--- config.mk ---
export PLATFORM = asap7
export DESIGN_NAME = beam_scan_ctrl
export DESIGN_NICKNAME = d
export VERILOG_FILES = /design/src/rtl/beam_pkg.sv /design/src/rtl/beam_valid_pipe.sv /design/src/rtl/beam_scan_ctrl.sv
export SDC_FILE = /design/constraint.sdc
export NUM_CORES = 1
export LEC_CHECK = 0
export BUFFER_PORTS_ARGS = -buffer_cell BUFx4_ASAP7_75t_R
export CAP_MARGIN = 25
export CORE_MARGIN = 1
export CORE_UTILIZATION = 30
export CORNER = BC
export DETAILED_ROUTE_END_ITERATION = 8
export PLACE_DENSITY = 0.61
export SLEW_MARGIN = 20
export SYNTH_ARGS = -nofsm -noshare
export SYNTH_HDL_FRONTEND = slang
export SYNTH_SLANG_ARGS = --single-unit
export TNS_END_PERCENT = 10
--- constraint.sdc ---
# times in ps, capacitances in fF
create_clock -name clk -period 290 [get_ports clk]
set_clock_uncertainty 20 [all_clocks]
set_input_delay 0 -clock clk [delete_from_list [all_inputs] [get_ports clk]]
set_output_delay 0 -clock clk [all_outputs]
set_load 5 [all_outputs]
--- src/rtl/beam_pkg.sv ---
// Shared types and width helpers for the beam scan sequencer.
// Default geometry values live here so the top and benches agree on them.
package beam_pkg;

    typedef enum logic [2:0] {
        IDLE,
        LOAD,
        FIRE,
        BLANK,
        ACQ,
        DRAIN,
        HOLD
    } beam_state_e;

    localparam int DEF_NUM_CHANNELS     = 4;
    localparam int DEF_NUM_LINES        = 64;
    localparam int DEF_SAMPLES_PER_LINE = 1024;
    localparam int DEF_BLANK_CYCLES     = 16;
    localparam int DEF_SUM_LATENCY      = 1;
    localparam int DEF_DELAY_WIDTH      = 8;

    // Field width that never collapses to zero for single-entry ranges.
    function automatic int clog2w(input int n);
        return (n <= 2) ? 1 : $clog2(n);
    endfunction

    localparam int DEF_LINE_W = clog2w(DEF_NUM_LINES);
    localparam int DEF_SAMP_W = clog2w(DEF_SAMPLES_PER_LINE);
    localparam int DEF_CH_W   = clog2w(DEF_NUM_CHANNELS);
    localparam int DEF_ADDR_W = clog2w(DEF_NUM_LINES * DEF_NUM_CHANNELS);

endpackage

--- src/rtl/beam_valid_pipe.sv ---
// Delays the capture enable by the summer latency so sum_valid lines up with
// the summer output; a flush empties it when a frame is abandoned.
module beam_valid_pipe
    import beam_pkg::*;
#(
    parameter int DEPTH = 1
) (
    input  logic clk,
    input  logic reset,
    input  logic flush_i,
    input  logic valid_i,
    output logic valid_o
);

    logic [DEPTH-1:0] pipe_q;

    always_ff @(posedge clk) begin
        if (reset || flush_i) begin
            pipe_q <= '0;
        end else begin
            pipe_q[0] <= valid_i;
            for (int i = 1; i < DEPTH; i++) begin
                pipe_q[i] <= pipe_q[i-1];
            end
        end
    end

    assign valid_o = pipe_q[DEPTH-1];

endmodule

--- src/rtl/beam_scan_ctrl.sv ---
// Per-line sequencer for the receive beamformer: delay load, transmit,
// blanking, sample capture and summer drain, repeated over a frame.
module beam_scan_ctrl
    import beam_pkg::*;
#(
    parameter  int NUM_CHANNELS     = DEF_NUM_CHANNELS,
    parameter  int NUM_LINES        = DEF_NUM_LINES,
    parameter  int SAMPLES_PER_LINE = DEF_SAMPLES_PER_LINE,
    parameter  int BLANK_CYCLES     = DEF_BLANK_CYCLES,
    parameter  int SUM_LATENCY      = DEF_SUM_LATENCY,
    parameter  int DELAY_WIDTH      = DEF_DELAY_WIDTH,
    localparam int ADDR_W           = clog2w(NUM_LINES * NUM_CHANNELS),
    localparam int CH_W             = clog2w(NUM_CHANNELS),
    localparam int LINE_W           = clog2w(NUM_LINES),
    localparam int SAMP_W           = clog2w(SAMPLES_PER_LINE)
) (
    input  logic                   clk,
    input  logic                   reset,
    input  logic                   start,
    input  logic                   abort,
    input  logic                   line_hold,
    output logic [ADDR_W-1:0]      dly_rd_addr,
    input  logic [DELAY_WIDTH-1:0] dly_rd_data,
    output logic                   dly_wr_en,
    output logic [CH_W-1:0]        dly_wr_ch,
    output logic [DELAY_WIDTH-1:0] dly_wr_val,
    output logic                   tx_fire,
    output logic                   sample_en,
    output logic                   sum_valid,
    output logic [LINE_W-1:0]      line_idx,
    output logic [SAMP_W-1:0]      sample_idx,
    output logic                   line_done,
    output logic                   frame_done,
    output logic                   busy
);

    // One shared phase counter must reach the longest phase of any state.
    localparam int MAX_A   = (NUM_CHANNELS > BLANK_CYCLES) ? NUM_CHANNELS : BLANK_CYCLES;
    localparam int MAX_B   = (SAMPLES_PER_LINE > SUM_LATENCY) ? SAMPLES_PER_LINE : SUM_LATENCY;
    localparam int CNT_MAX = (MAX_A > MAX_B) ? MAX_A : MAX_B;
    localparam int CNT_W   = clog2w(CNT_MAX + 1);

    localparam logic [CNT_W-1:0]  LOAD_LAST  = CNT_W'(NUM_CHANNELS);
    localparam logic [CNT_W-1:0]  BLANK_LAST = CNT_W'(BLANK_CYCLES - 1);
    localparam logic [CNT_W-1:0]  ACQ_LAST   = CNT_W'(SAMPLES_PER_LINE - 1);
    localparam logic [CNT_W-1:0]  DRAIN_LAST = CNT_W'(SUM_LATENCY - 1);
    localparam logic [LINE_W-1:0] LINE_LAST  = LINE_W'(NUM_LINES - 1);
    localparam logic [ADDR_W-1:0] CH_STRIDE  = ADDR_W'(NUM_CHANNELS);

    beam_state_e       state_q, state_d;
    logic [CNT_W-1:0]  cnt_q, cnt_d;
    logic [LINE_W-1:0] line_q, line_d;

    always_ff @(posedge clk) begin
        if (reset) begin
            state_q <= IDLE;
            cnt_q   <= '0;
            line_q  <= '0;
        end else begin
            state_q <= state_d;
            cnt_q   <= cnt_d;
            line_q  <= line_d;
        end
    end

    always_comb begin
        state_d = state_q;
        cnt_d   = cnt_q;
        line_d  = line_q;
        case (state_q)
            IDLE: begin
                if (start) begin
                    state_d = LOAD;
                    cnt_d   = '0;
                    line_d  = '0;
                end
            end
            LOAD: begin
                if (cnt_q == LOAD_LAST) begin
                    state_d = FIRE;
                    cnt_d   = '0;
                end else begin
                    cnt_d = cnt_q + 1'b1;
                end
            end
            FIRE: begin
                state_d = BLANK;
                cnt_d   = '0;
            end
            BLANK: begin
                if (cnt_q == BLANK_LAST) begin
                    state_d = ACQ;
                    cnt_d   = '0;
                end else begin
                    cnt_d = cnt_q + 1'b1;
                end
            end
            ACQ: begin
                if (cnt_q == ACQ_LAST) begin
                    state_d = DRAIN;
                    cnt_d   = '0;
                end else begin
                    cnt_d = cnt_q + 1'b1;
                end
            end
            DRAIN: begin
                if (cnt_q == DRAIN_LAST) begin
                    cnt_d = '0;
                    if (line_q == LINE_LAST) begin
                        state_d = IDLE;
                    end else if (line_hold) begin
                        state_d = HOLD;
                    end else begin
                        state_d = LOAD;
                        line_d  = line_q + 1'b1;
                    end
                end else begin
                    cnt_d = cnt_q + 1'b1;
                end
            end
            HOLD: begin
                if (!line_hold) begin
                    state_d = LOAD;
                    cnt_d   = '0;
                    line_d  = line_q + 1'b1;
                end
            end
            default: begin
                state_d = IDLE;
                cnt_d   = '0;
            end
        endcase
        // Abort wins over everything, including a simultaneous start in IDLE.
        if (abort) begin
            state_d = IDLE;
            cnt_d   = '0;
            line_d  = line_q;
        end
    end

    // Table data returns one cycle after its address, so each write trails its read by one.
    always_comb begin
        dly_rd_addr = '0;
        dly_wr_en   = 1'b0;
        dly_wr_ch   = '0;
        dly_wr_val  = '0;
        tx_fire     = 1'b0;
        sample_en   = 1'b0;
        sample_idx  = '0;
        line_done   = 1'b0;
        frame_done  = 1'b0;
        busy        = (state_q != IDLE);
        case (state_q)
            LOAD: begin
                if (cnt_q < LOAD_LAST) begin
                    dly_rd_addr = ADDR_W'(line_q) * CH_STRIDE + ADDR_W'(cnt_q);
                end
                if (cnt_q != '0) begin
                    dly_wr_en  = 1'b1;
                    dly_wr_ch  = CH_W'(cnt_q - 1'b1);
                    dly_wr_val = dly_rd_data;
                end
            end
            FIRE: tx_fire = 1'b1;
            ACQ: begin
                sample_en  = 1'b1;
                sample_idx = SAMP_W'(cnt_q);
            end
            DRAIN: begin
                if (cnt_q == DRAIN_LAST && !abort) begin
                    line_done  = 1'b1;
                    frame_done = (line_q == LINE_LAST);
                end
            end
            default: ;
        endcase
    end

    assign line_idx = line_q;

    beam_valid_pipe #(
        .DEPTH(SUM_LATENCY)
    ) u_valid_pipe (
        .clk    (clk),
        .reset  (reset),
        .flush_i(abort),
        .valid_i(sample_en),
        .valid_o(sum_valid)
    );

endmodule

==> qor.yml, run 1 <==
critical_path:
  cp_slowest_cell: "DFFHQNx1"
  r2r-start: "cnt_q[0]"
  crit_arrival_ps: 252
  r2r.worst_path.cells: 5
  start_kind: "register"
  cp_num_buf_inv: 2
  cp_top_family: "flip-flops"
  rr_endpoint: "state_q[2]"
  critPathKind: "register to primary output"
  critPathMaxFanout: 14
  path_cells: "INVx1, OR3x1, OR3x1, AOI21x1, BUFx4"
  cp.required_ps: 270
  end_kind: "primary output"
  cpPeakStageDelay_ps: 77
  timing.reg2reg.setup_slack_ps: 43
  crit_top_cell: "OR3x1"
layout:
  insertedDiodeCount: 0
  final_common_cell: "BUFx4"
  fillers: 451
  area_delta_synth_final_pct: 26.69
  final_cell_mix: "BUFx4, INVx1, AND2x2, DFFHQNx1, OR3x1"
  drive_above_1_share_pct: 46.90
  fin_nets: 305
  multiInputGateArea_um2: 18.15
  seqCellArea_um2: 6.124
drt:
  dr.pass1.iters: 3
  drc: 0
  vias: 2279
  routed-wl-m4_um: 52
  antenna_left: 0
  highest_layer: "M5"
  totalWireLength_um: 642
  wl_m3_um: 295
  avgViaCountPerCell: 6.366
  first_iter_violations: 61
  wl_per_cell_um: 1.793
  wl_m2_um: 277
global_route:
  grt_overflow_total: 0
  grt_start_max_net_pins: 15
  grt_pass1_vias: 2111
  track_usage_pct: 5.889
  grt_pass1_wl_mm: 1.048
cts:
  cts-hold-fix-buffers: 8
  cts_made_buffers: 3
  cts.sinks: 21
  cts_root_buffer: "BUFx2"
  clk_pin_slew_ps: 29
  cts_setup_buffers: 0
  tritoncts: "built"
  clk_latency_ps: 36
  cts-htree-levels: 1
  clockBufferDepth: 2
  cts_resized: 0
synth:
  ys_seq_area_share_pct: 22.56
  avgSynthCellArea_um2: 0.1150
  synth-seq-cells: 21
  synthCells: 236
  synth_warnings: 1
  syn_area_um2: 27.15
  synthFlopType: "DFFHQNx1"
  async_flop_share_pct: 0
  synth_cell_type_count: 38
  synthesis.nets: 250
floorplanning:
  coreArea_um2: 86.75
  rows: 34
  initial_core_util_pct: 31.29
  io_pins: 54
  die_h_um: 11.51
  die_w_um: 11.51
  die_area_um2: 132.5
hold_path:
  worstHoldPathCells: 5
  holdPathEnd: "state_q[0]"
  hold_class: "primary input to register"
  hp-start: "line_hold"
sta:
  final-setup-viol-count: 0
  worst_pin_slew_ps: 89.49
  fin_tns_setup_ps: 0
  drv_slew: 0
  slew_headroom_pct: 72.04
  fmax_ghz: 3.680
  hold_viol: 0
  post-route-min-period_ps: 271.8
  min_period_over_period_pct: 93.71
  rsz0062_at_grt: "false"
pwr:
  power.density_nw_per_um2: 7571
  ir_worst_vdd_mv: 1.897
  power_uw: 260.4
  p_leak_uw: 0.02341
job:
  drv_cap: 0
place:
  gp_congestion: 0.5427
  io_buffers: 53
  hpwl_um: 508
status:
  status: "finished, final reports clean"
[layout make-up]
type	count	share of cell area, %
sequential	21	17.80
timing repair buffer	67	18.95
clock buffer	4	0.8478
multi-input combinational	168	52.78
tap	68	5.765
inverter	30	3.858
[per-layer routing]
| metal | vias up | track usage (%) |
|---|---|---|
| M7 | - | 0 |
| M6 | 0 | 0 |
| M5 | 0 | 1.298 |
| M4 | 21 | 1.524 |
| M3 | 130 | 10.97 |
| M2 | 1204 | 14.85 |
| M1 | 924 | - |
[worst min-delay path, stage by stage]
cell      delay [ps]
BUFx4             15
OR4x1             13
OA21x2            15
AND3x1            18
AOI211x1           8
[power by group]
group | switching [uW] | internal [uW]
Clock | 36.1 | 18.5
Combinational | 49.9 | 39.2
Sequential | 4.43 | 112
[cell families (layout without fill, tap and decap cells)]
logic type | count (synthesis) | after routing | share of synthesized area [%]
simple gates | 104 | 104 | 36.09
buf+inv | 47 | 101 | 10.58
xor+xnor | 7 | 7 | 4.135
flops | 21 | 21 | 22.56
fa+ha+maj | 5 | 5 | 2.685
compound gates | 52 | 52 | 23.95
[synth_stat cells (all sizes together), types with 2 or more instances]
cell type	number	share of area, %
XOR2	3	1.8
NOR2	12	3.9
AO32	4	1.7
XNOR2	4	2.4
MAJ	4	1.9
NAND2	7	2.3
OAI21	3	1.3
AND3	13	4.2
BUF	17	5.7
OR3	18	6.0
OR2	8	2.6
AOI21	7	3.0
INV	30	4.9
OA211	6	2.6
AND2	26	8.4
NAND3	2	1.2
AO221	2	1.1
DFFHQN	21	23
OR4	7	2.7
AND4	5	1.9
AND5	2	0.86
NOR3	3	1.8
AO21	8	2.6
AOI211	6	3.9
OA21	8	3.0
OAI22	2	1.1
AOI22	3	1.6
[through the flow]
step / utilization [%] / setup slack (ps) / cell area, um^2 / std cells / hold WS, ps
3_5_place_dp: 38.64 / 43.19 / 33.52 / 346 / 16.56
3_3_place_gp: 38.64 / 42.81 / 33.52 / 346 / 16.73
5_1_grt: 39.65 / 10.15 / 34.39 / 358 / 2.160
2_1_floorplan: - / 60.20 / 27.15 / 236 / -4.329
4_1_cts: 39.65 / 18.46 / 34.39 / 358 / 0.05862
6_report: 39.65 / 18.25 / 34.39 / 358 / 0.5639
[registers in the layout, indices dropped and copies added, names as in the netlist]
signal	cells
cnt_q	11
line_idx	6
state_q	3
u_valid_pipe.valid_o	1
[how the worst max path moves through the flow]
| stage | startpoint | end | slack (ps) | cells past startpoint |
|---|---|---|---|---|
| 2_1_floorplan | state_q[0] | cnt_q[2] | 60 | 7 |
| 3_3_place_gp | line_idx[0] | line_idx[3] | 43 | 5 |
| 3_5_place_dp | line_idx[0] | line_idx[3] | 43 | 5 |
| 4_1_cts | state_q[2] | dly_rd_addr[7] | 18 | 5 |
| 5_1_grt | state_q[2] | dly_rd_addr[7] | 10 | 5 |
| 6_report | state_q[2] | dly_rd_addr[7] | 18 | 5 |
Note: power is estimated with default switching activity, not from simulation.
==> inputs of run 2 (changes only) <==
--- a/config.mk
+++ b/config.mk
@@ -15,5 +15,7 @@
 export SLEW_MARGIN = 20
 export SYNTH_ARGS = -nofsm -noshare
 export SYNTH_HDL_FRONTEND = slang
+export SYNTH_HIERARCHICAL = 1
+export SYNTH_MINIMUM_KEEP_SIZE = 0
 export SYNTH_SLANG_ARGS = --single-unit
 export TNS_END_PERCENT = 10
==> qor.yml, run 2 <==
floorplanning:
  io_pins: 54  # unchanged
  initial_core_util_pct: 30.67  # -0.63 points
  die_w_um: 11.04  # -4.1%
  die_area_um2: 121.8  # -8.1%
  rows: 33  # -2.9%
  coreArea_um2: 79.87  # -7.9%
  die_h_um: 11.04  # -4.1%
synth:
  synth_largest_area_cell: "DFFHQNx1"
  synthCells: 215  # -8.9%
  synthTopCellsByCount: "NOR2x1, INVx1, DFFHQNx1"
  synth_xor_area_share_pct: 3.929  # -0.21 points
  synth_compound_area_share_pct: 17.14  # -6.8 points
  ys_top_cells_by_area: "DFFHQNx1, NOR2x1, AND2x2"
  synth_comb_area_leader: "simple AND/OR/NAND/NOR gates"
  yosys.area.top_type_share_pct: 25.00  # +2.4 points
  syn_area_um2: 24.49  # -9.8%
  async_flop_share_pct: 0  # unchanged
  ys_seq_area_share_pct: 25.00  # +2.4 points
  synth-simple-area-share_pct: 39.40  # +3.3 points
  synthesis.nets: 229  # -8.4%
  yosysMostFrequentCell: "NOR2x1"
  avgSynthCellArea_um2: 0.1139  # -0.96%
  synth_warnings: 33  # +32
  synthFlopType: "DFFHQNx1"
  synth_fa_ha_area_share_pct: 4.048  # +1.4 points
  synth-seq-cells: 21  # unchanged
  synth_cell_type_count: 38  # unchanged
cts:
  clk_pin_slew_ps: 27  # about the same
  clk_latency_ps: 36  # about the same
  cts.sinks: 21  # unchanged
  cts-hold-fix-buffers: 9  # +1
  cts_root_buffer: "BUFx2"
  cts_setup_buffers: 0  # unchanged
  cts_resized: 0  # unchanged
  clockBufferDepth: 2  # unchanged
  cts-htree-levels: 1  # unchanged
  cts_made_buffers: 3  # unchanged
  tritoncts: "built"
global_route:
  grt_pass1_wl_um: 917  # -13%
  grt_util_m4_pct: 1.807  # +0.28 points
  track_usage_pct: 5.732  # -0.16 points
  grt.busiest_layer: "M2"
  m3_usage_pct: 11.86  # +0.88 points
  grt.m2_usage_pct: 12.36  # -2.5 points
  grt_pass1_vias: 1997  # -5.4%
  grt_start_max_net_pins: 12  # -3
  grt_overflow_total: 0  # unchanged
critical_path:
  cp_slowest_cell: "DFFHQNx1"
  path_cells: "OR2x2, MAJx2, MAJx2, MAJx2, MAJx2, AOI21x1, BUFx4"
  cpPeakStageDelay_ps: 60  # -17 ps
  cp_top_family: "adder cells"
  critPathMaxFanout: 7  # -7
  start_kind: "register"
  crit_start: "cnt_q[2]"
  cp_num_buf_inv: 1  # -1
  crit_arrival_ps: 240  # -12 ps
  end_kind: "primary output"
  critPathKind: "register to primary output"
  cp.required_ps: 270  # about the same
  r2r-start: "state_q[1]"
  crit_top_cell: "MAJx2"
place:
  gp_congestion: 0.5502  # +1.4%
  hpwl_um: 464.4  # -8.6%
  io_buffers: 53  # unchanged
layout:
  largest_reg_flops: 11  # unchanged
  drive_above_1_share_pct: 49.28  # +2.4 points
  regMostFlops: "cnt_q"
  insertedDiodeCount: 0  # unchanged
  fillers: 422  # -6.4%
  seqCellArea_um2: 6.124  # unchanged
  multiInputGateArea_um2: 15.80  # -13%
  final_common_cell: "BUFx4"
  final_cell_mix: "BUFx4, NOR2x1, INVx1, DFFHQNx1, AND2x2"
  area_delta_synth_final_pct: 31.55
  fin_nets: 291  # -4.6%
status:
  status: "finished, final reports clean"
drt:
  antenna_left: 0  # unchanged
  drc: 0  # unchanged
  first_iter_violations: 27  # -56%
  wl_per_cell_um: 1.675  # -6.6%
  dr.pass1.iters: 2  # -1
  totalWireLength_um: 573  # -11%
  avgViaCountPerCell: 6.082  # -4.5%
  vias: 2080  # -8.7%
sta:
  fin_tns_setup_ps: 0  # unchanged
  final-setup-viol-count: 0  # unchanged
  rsz0062_at_grt: "false"
  post-route-min-period_ps: 260.2  # -11.60 ps
  fmax_ghz: 3.844  # +4.5%
  timing.hold.ws_ps: 3.255  # +2.691 ps
  drv_slew: 0  # unchanged
  slew_headroom_pct: 77.97  # +5.9 points
  min_period_over_period_pct: 89.71  # -4.0 points
  worst_pin_slew_ps: 70.49  # -19.00 ps
  hold_viol: 0  # unchanged
pwr:
  power.density_nw_per_um2: 7945  # +4.9%
  p_leak_uw: 0.02299  # -1.8%
  ir_worst_vdd_mv: 1.842  # -2.9%
  power_uw: 256.0  # -1.7%
job:
  drv_cap: 0  # unchanged
hold_path:
  hold_class: "primary input to register"
  hp-start: "line_hold"
run 2: cell types whose count changed after synthesis, moves of 3 or more:
cell | before | now
NOR2x1 | 12 | 24
AND2x2 | 26 | 17
OR3x1 | 17 | 10
AOI211x1 | 6 | 0
INVx1 | 29 | 23
AND4x1 | 5 | 0
NAND2x1 | 7 | 11
AND3x1 | 13 | 16
AOI22x1 | 3 | 0
BUFx3 | 7 | 4
NOR3x1 | 3 | 0
OR2x2 | 8 | 5
XOR2x2 | 3 | 0
run 2: final timing paths:
check | slack, ps | end | cells after the start
worst max-delay path | 30 | dly_rd_addr[7] | 7
worst max register to register | 31 | line_idx[0] | 6
worst min register to register | 34 | cnt_q[9] | 2
worst min-delay path | 3 | state_q[0] | 7
run 2: cells by family (layout without fill, tap and decap cells):
family	Yosys count	in the layout
compound gates	39	39
xor+xnor	6	6
fa+ha+maj	7	7
buf+inv	40	101
flops	21	21
simple gates	102	102
run 2: worst reg2reg max path, stage delays in order (launching register included):
cell	delay, ps
DFFHQNx1	57
AND2x2	28
AO22x1	28
AND2x4	23
OR5x1	48
NOR2x1	24
OA211x2	24
run 2: final cells by class:
| type | instances | area share [%] |
|---|---|---|
| clock buffers | 4 | 0.9050 |
| inverters | 25 | 3.529 |
| multi-input cells | 154 | 49.05 |
| repair buffers | 72 | 21.54 |
| well taps | 66 | 5.973 |
| flip-flops and latches | 21 | 19.00 |
run 2: layer usage:
| metal | vias up | routed length [um] |
|---|---|---|
| M7 | - | 0 |
| M6 | 0 | 0 |
| M5 | 0 | 21 |
| M4 | 42 | 48 |
| M3 | 116 | 279 |
| M2 | 1077 | 223 |
| M1 | 845 | - |
run 2: power by group:
group | internal, uW | leakage (uW) | switching [uW]
Sequential | 112 | 0.00346 | 3.68
Clock | 18.5 | 0.000174 | 35.6
Combinational | 40.6 | 0.0194 | 45.4
run 2: per-stage QoR:
| stage | instances | area (um^2) | utilization (%) | setup WS (ps) |
|---|---|---|---|---|
| finish | 342 | 32.22 | 40.34 | 29.85 |
| global route | 342 | 32.22 | 40.34 | 22.14 |
| CTS | 342 | 32.22 | 40.34 | 28.67 |
| detailed placement | 329 | 31.27 | 39.16 | 32.53 |
| global placement | 329 | 31.27 | 39.16 | 33.90 |
| floorplan | 215 | 24.49 | - | 44.72 |
==> inputs of run 3 (changes only) <==
--- a/config.mk
+++ b/config.mk
@@ -12,6 +12,8 @@
 export CORNER = BC
 export DETAILED_ROUTE_END_ITERATION = 8
 export PLACE_DENSITY = 0.61
+export RECOVER_POWER = 50
+export SETUP_SLACK_MARGIN = 15.0
 export SLEW_MARGIN = 20
 export SYNTH_ARGS = -nofsm -noshare
 export SYNTH_HDL_FRONTEND = slang
==> constraint.sdc (replaced) <==
# times in ps, capacitances in fF
create_clock -name clk -period 290 [get_ports clk]
set_clock_uncertainty 20 [all_clocks]
set_input_delay 0 -clock clk [delete_from_list [all_inputs] [get_ports clk]]
set_output_delay 0 -clock clk [all_outputs]
set_load 2 [all_outputs]
==> qor.yml, run 3 (synthesized netlist as in run 2, its figures left out) <==
critical_path:
  crit_arrival_ps: 273  # +33 ps
  start_kind: "register"
  end_kind: "register"
  cpPeakStageDelay_ps: 57  # -2 ps
  path_cells: "AND2x2, AO22x1, AND2x2, OR5x1, NOR2x1, OA211x2"
  timing.reg2reg.setup_slack_ps: 25  # -6 ps
  crit_top_cell: "AND2x2"
  critPathKind: "register to register"
  cp.required_ps: 298  # +28 ps
  cp_slowest_cell: "DFFHQNx1"
  critPathMaxFanout: 8  # +1
drt:
  antenna_left: 0  # unchanged
  dr.pass1.iters: 3  # +1
  totalWireLength_um: 565  # -1.4%
  vias: 2047  # -1.6%
  drc: 0  # unchanged
  wl_m3_um: 276  # -1.1%
  wl_m2_um: 219  # -1.8%
  wl_per_cell_um: 1.652  # -1.4%
  first_iter_violations: 15  # -44%
  avgViaCountPerCell: 5.985  # -1.6%
  highest_layer: "M5"
  routed-wl-m4_um: 48  # unchanged
cts:
  clk_latency_ps: 36  # about the same
  tritoncts: "built"
  clk_pin_slew_ps: 28  # about the same
  cts_made_buffers: 3  # unchanged
  clockBufferDepth: 2  # unchanged
  cts.sinks: 21  # unchanged
  cts_root_buffer: "BUFx2"
  cts_resized: 0  # unchanged
  cts-htree-levels: 1  # unchanged
sta:
  min_period_over_period_pct: 91.22  # +1.5 points
  final-setup-viol-count: 0  # unchanged
  fin_tns_setup_ps: 0  # unchanged
  hold_viol: 0  # unchanged
  post-route-min-period_ps: 264.5  # +4.386 ps
  slew_headroom_pct: 78.05  # +0.081 points
  drv_slew: 0  # unchanged
  rsz0062_at_grt: "false"
  fmax_ghz: 3.780  # -1.7%
  worst_pin_slew_ps: 70.23  # -0.2605 ps
layout:
  multiInputGateArea_um2: 15.56  # -1.6%
  final_cell_mix: "BUFx4, INVx1, NOR2x1, DFFHQNx1, AND2x2"
  stdcell_area_um2: 31.92  # -0.95%
  final_common_cell: "BUFx4"
  drive_above_1_share_pct: 48.19  # -1.1 points
  fin_nets: 291  # unchanged
  instances_no_fill: 342  # unchanged
  area_delta_synth_final_pct: 30.30
  fillers: 424  # +0.47%
  seqCellArea_um2: 6.124  # unchanged
  regMostFlops: "cnt_q"
  insertedDiodeCount: 0  # unchanged
  largest_reg_flops: 11  # unchanged
floorplanning:
  io_pins: 54  # unchanged
  coreArea_um2: 79.87  # unchanged
  die_area_um2: 121.8  # unchanged
  die_h_um: 11.04  # unchanged
  die_w_um: 11.04  # unchanged
  initial_core_util_pct: 30.67  # unchanged
  rows: 33  # unchanged
place:
  gp_congestion: 0.5502  # unchanged
  place_area_um2: 31.27  # unchanged
  hpwl_um: 464.4  # unchanged
  io_buffers: 53  # unchanged
  post-place-cells: 329  # unchanged
pwr:
  ir_worst_vdd_mv: 1.846  # +0.23%
  power_uw: 250.5  # -2.1%
  power.density_nw_per_um2: 7850  # -1.2%
  p_leak_uw: 0.02265  # -1.5%
global_route:
  grt_pass1_wl_um: 917  # unchanged
  grt_start_max_net_pins: 12  # unchanged
  track_usage_pct: 5.732  # unchanged
  grt_pass1_vias: 1997  # unchanged
  grt_overflow_total: 0  # unchanged
status:
  status: "finished, final reports clean"
job:
  drv_cap: 0  # unchanged
hold_path:
  hold_class: "primary input to register"
[run 3: cell count changes in the layout (fill, tap and decap cells not counted)]
cell / previous run / this run
INVx1: 23 / 24
AND2x4: 1 / 0
AND5x2: 1 / 0
OR4x1: 4 / 5
AND2x2: 17 / 18
BUFx3: 10 / 8
OR4x2: 1 / 0
AND5x1: 3 / 4
INVx3: 1 / 0
BUFx2: 13 / 15
[run 3: path summary, 6_finish.rpt]
path / startpoint / cells past startpoint / end
max: state_q[1] / 6 / line_idx[0]
min: line_hold / 7 / state_q[0]
max reg2reg: state_q[1] / 6 / line_idx[0]
min reg2reg: cnt_q[9] / 2 / cnt_q[9]
[run 3: through the flow]
step,util [%],hold slack (ps),setup slack (ps)
5_1_grt,39.96,3.600,19.06
3_5_place_dp,39.16,4.146,32.53
3_3_place_gp,39.16,4.148,33.90
2_1_floorplan,-,-16.13,44.72
4_1_cts,40.34,1.828,31.53
6_report,39.96,3.018,25.46
[run 3: critical path, delay by kind of cell, from the launching register on]
family             cells  cell delay [ps]
AOI/OAI and AO/OA      2               50
DFF                    1               57
and+or+nand+nor        4              128
[run 3: what timing repair did]
action | CTS | global route
hold buffers | 9 | 0
endpoints found under the hold margin | 14 | 0
setup buffers | 0 | 0
[run 3: layer usage]
metal / vias to the layer above / track usage [%]
M2: 1054 / 12.36
M7: - / 0
M6: 0 / 0
M4: 42 / 1.807
M5: 0 / 1.706
M3: 106 / 11.86
M1: 845 / -
[run 3: report_power, final]
| part | internal [uW] | switching (uW) |
|---|---|---|
| Sequential | 112 | 3.66 |
| Clock | 18.5 | 36.0 |
| Combinational | 39.0 | 41.2 |
[run 3: final cells by class]
type / count / area share (%)
sequential: 21 / 19.19
clock buffer: 4 / 0.9137
timing repair buffer: 72 / 21.65
inverter: 25 / 3.472
tap: 66 / 6.030
multi-input combinational: 154 / 48.74
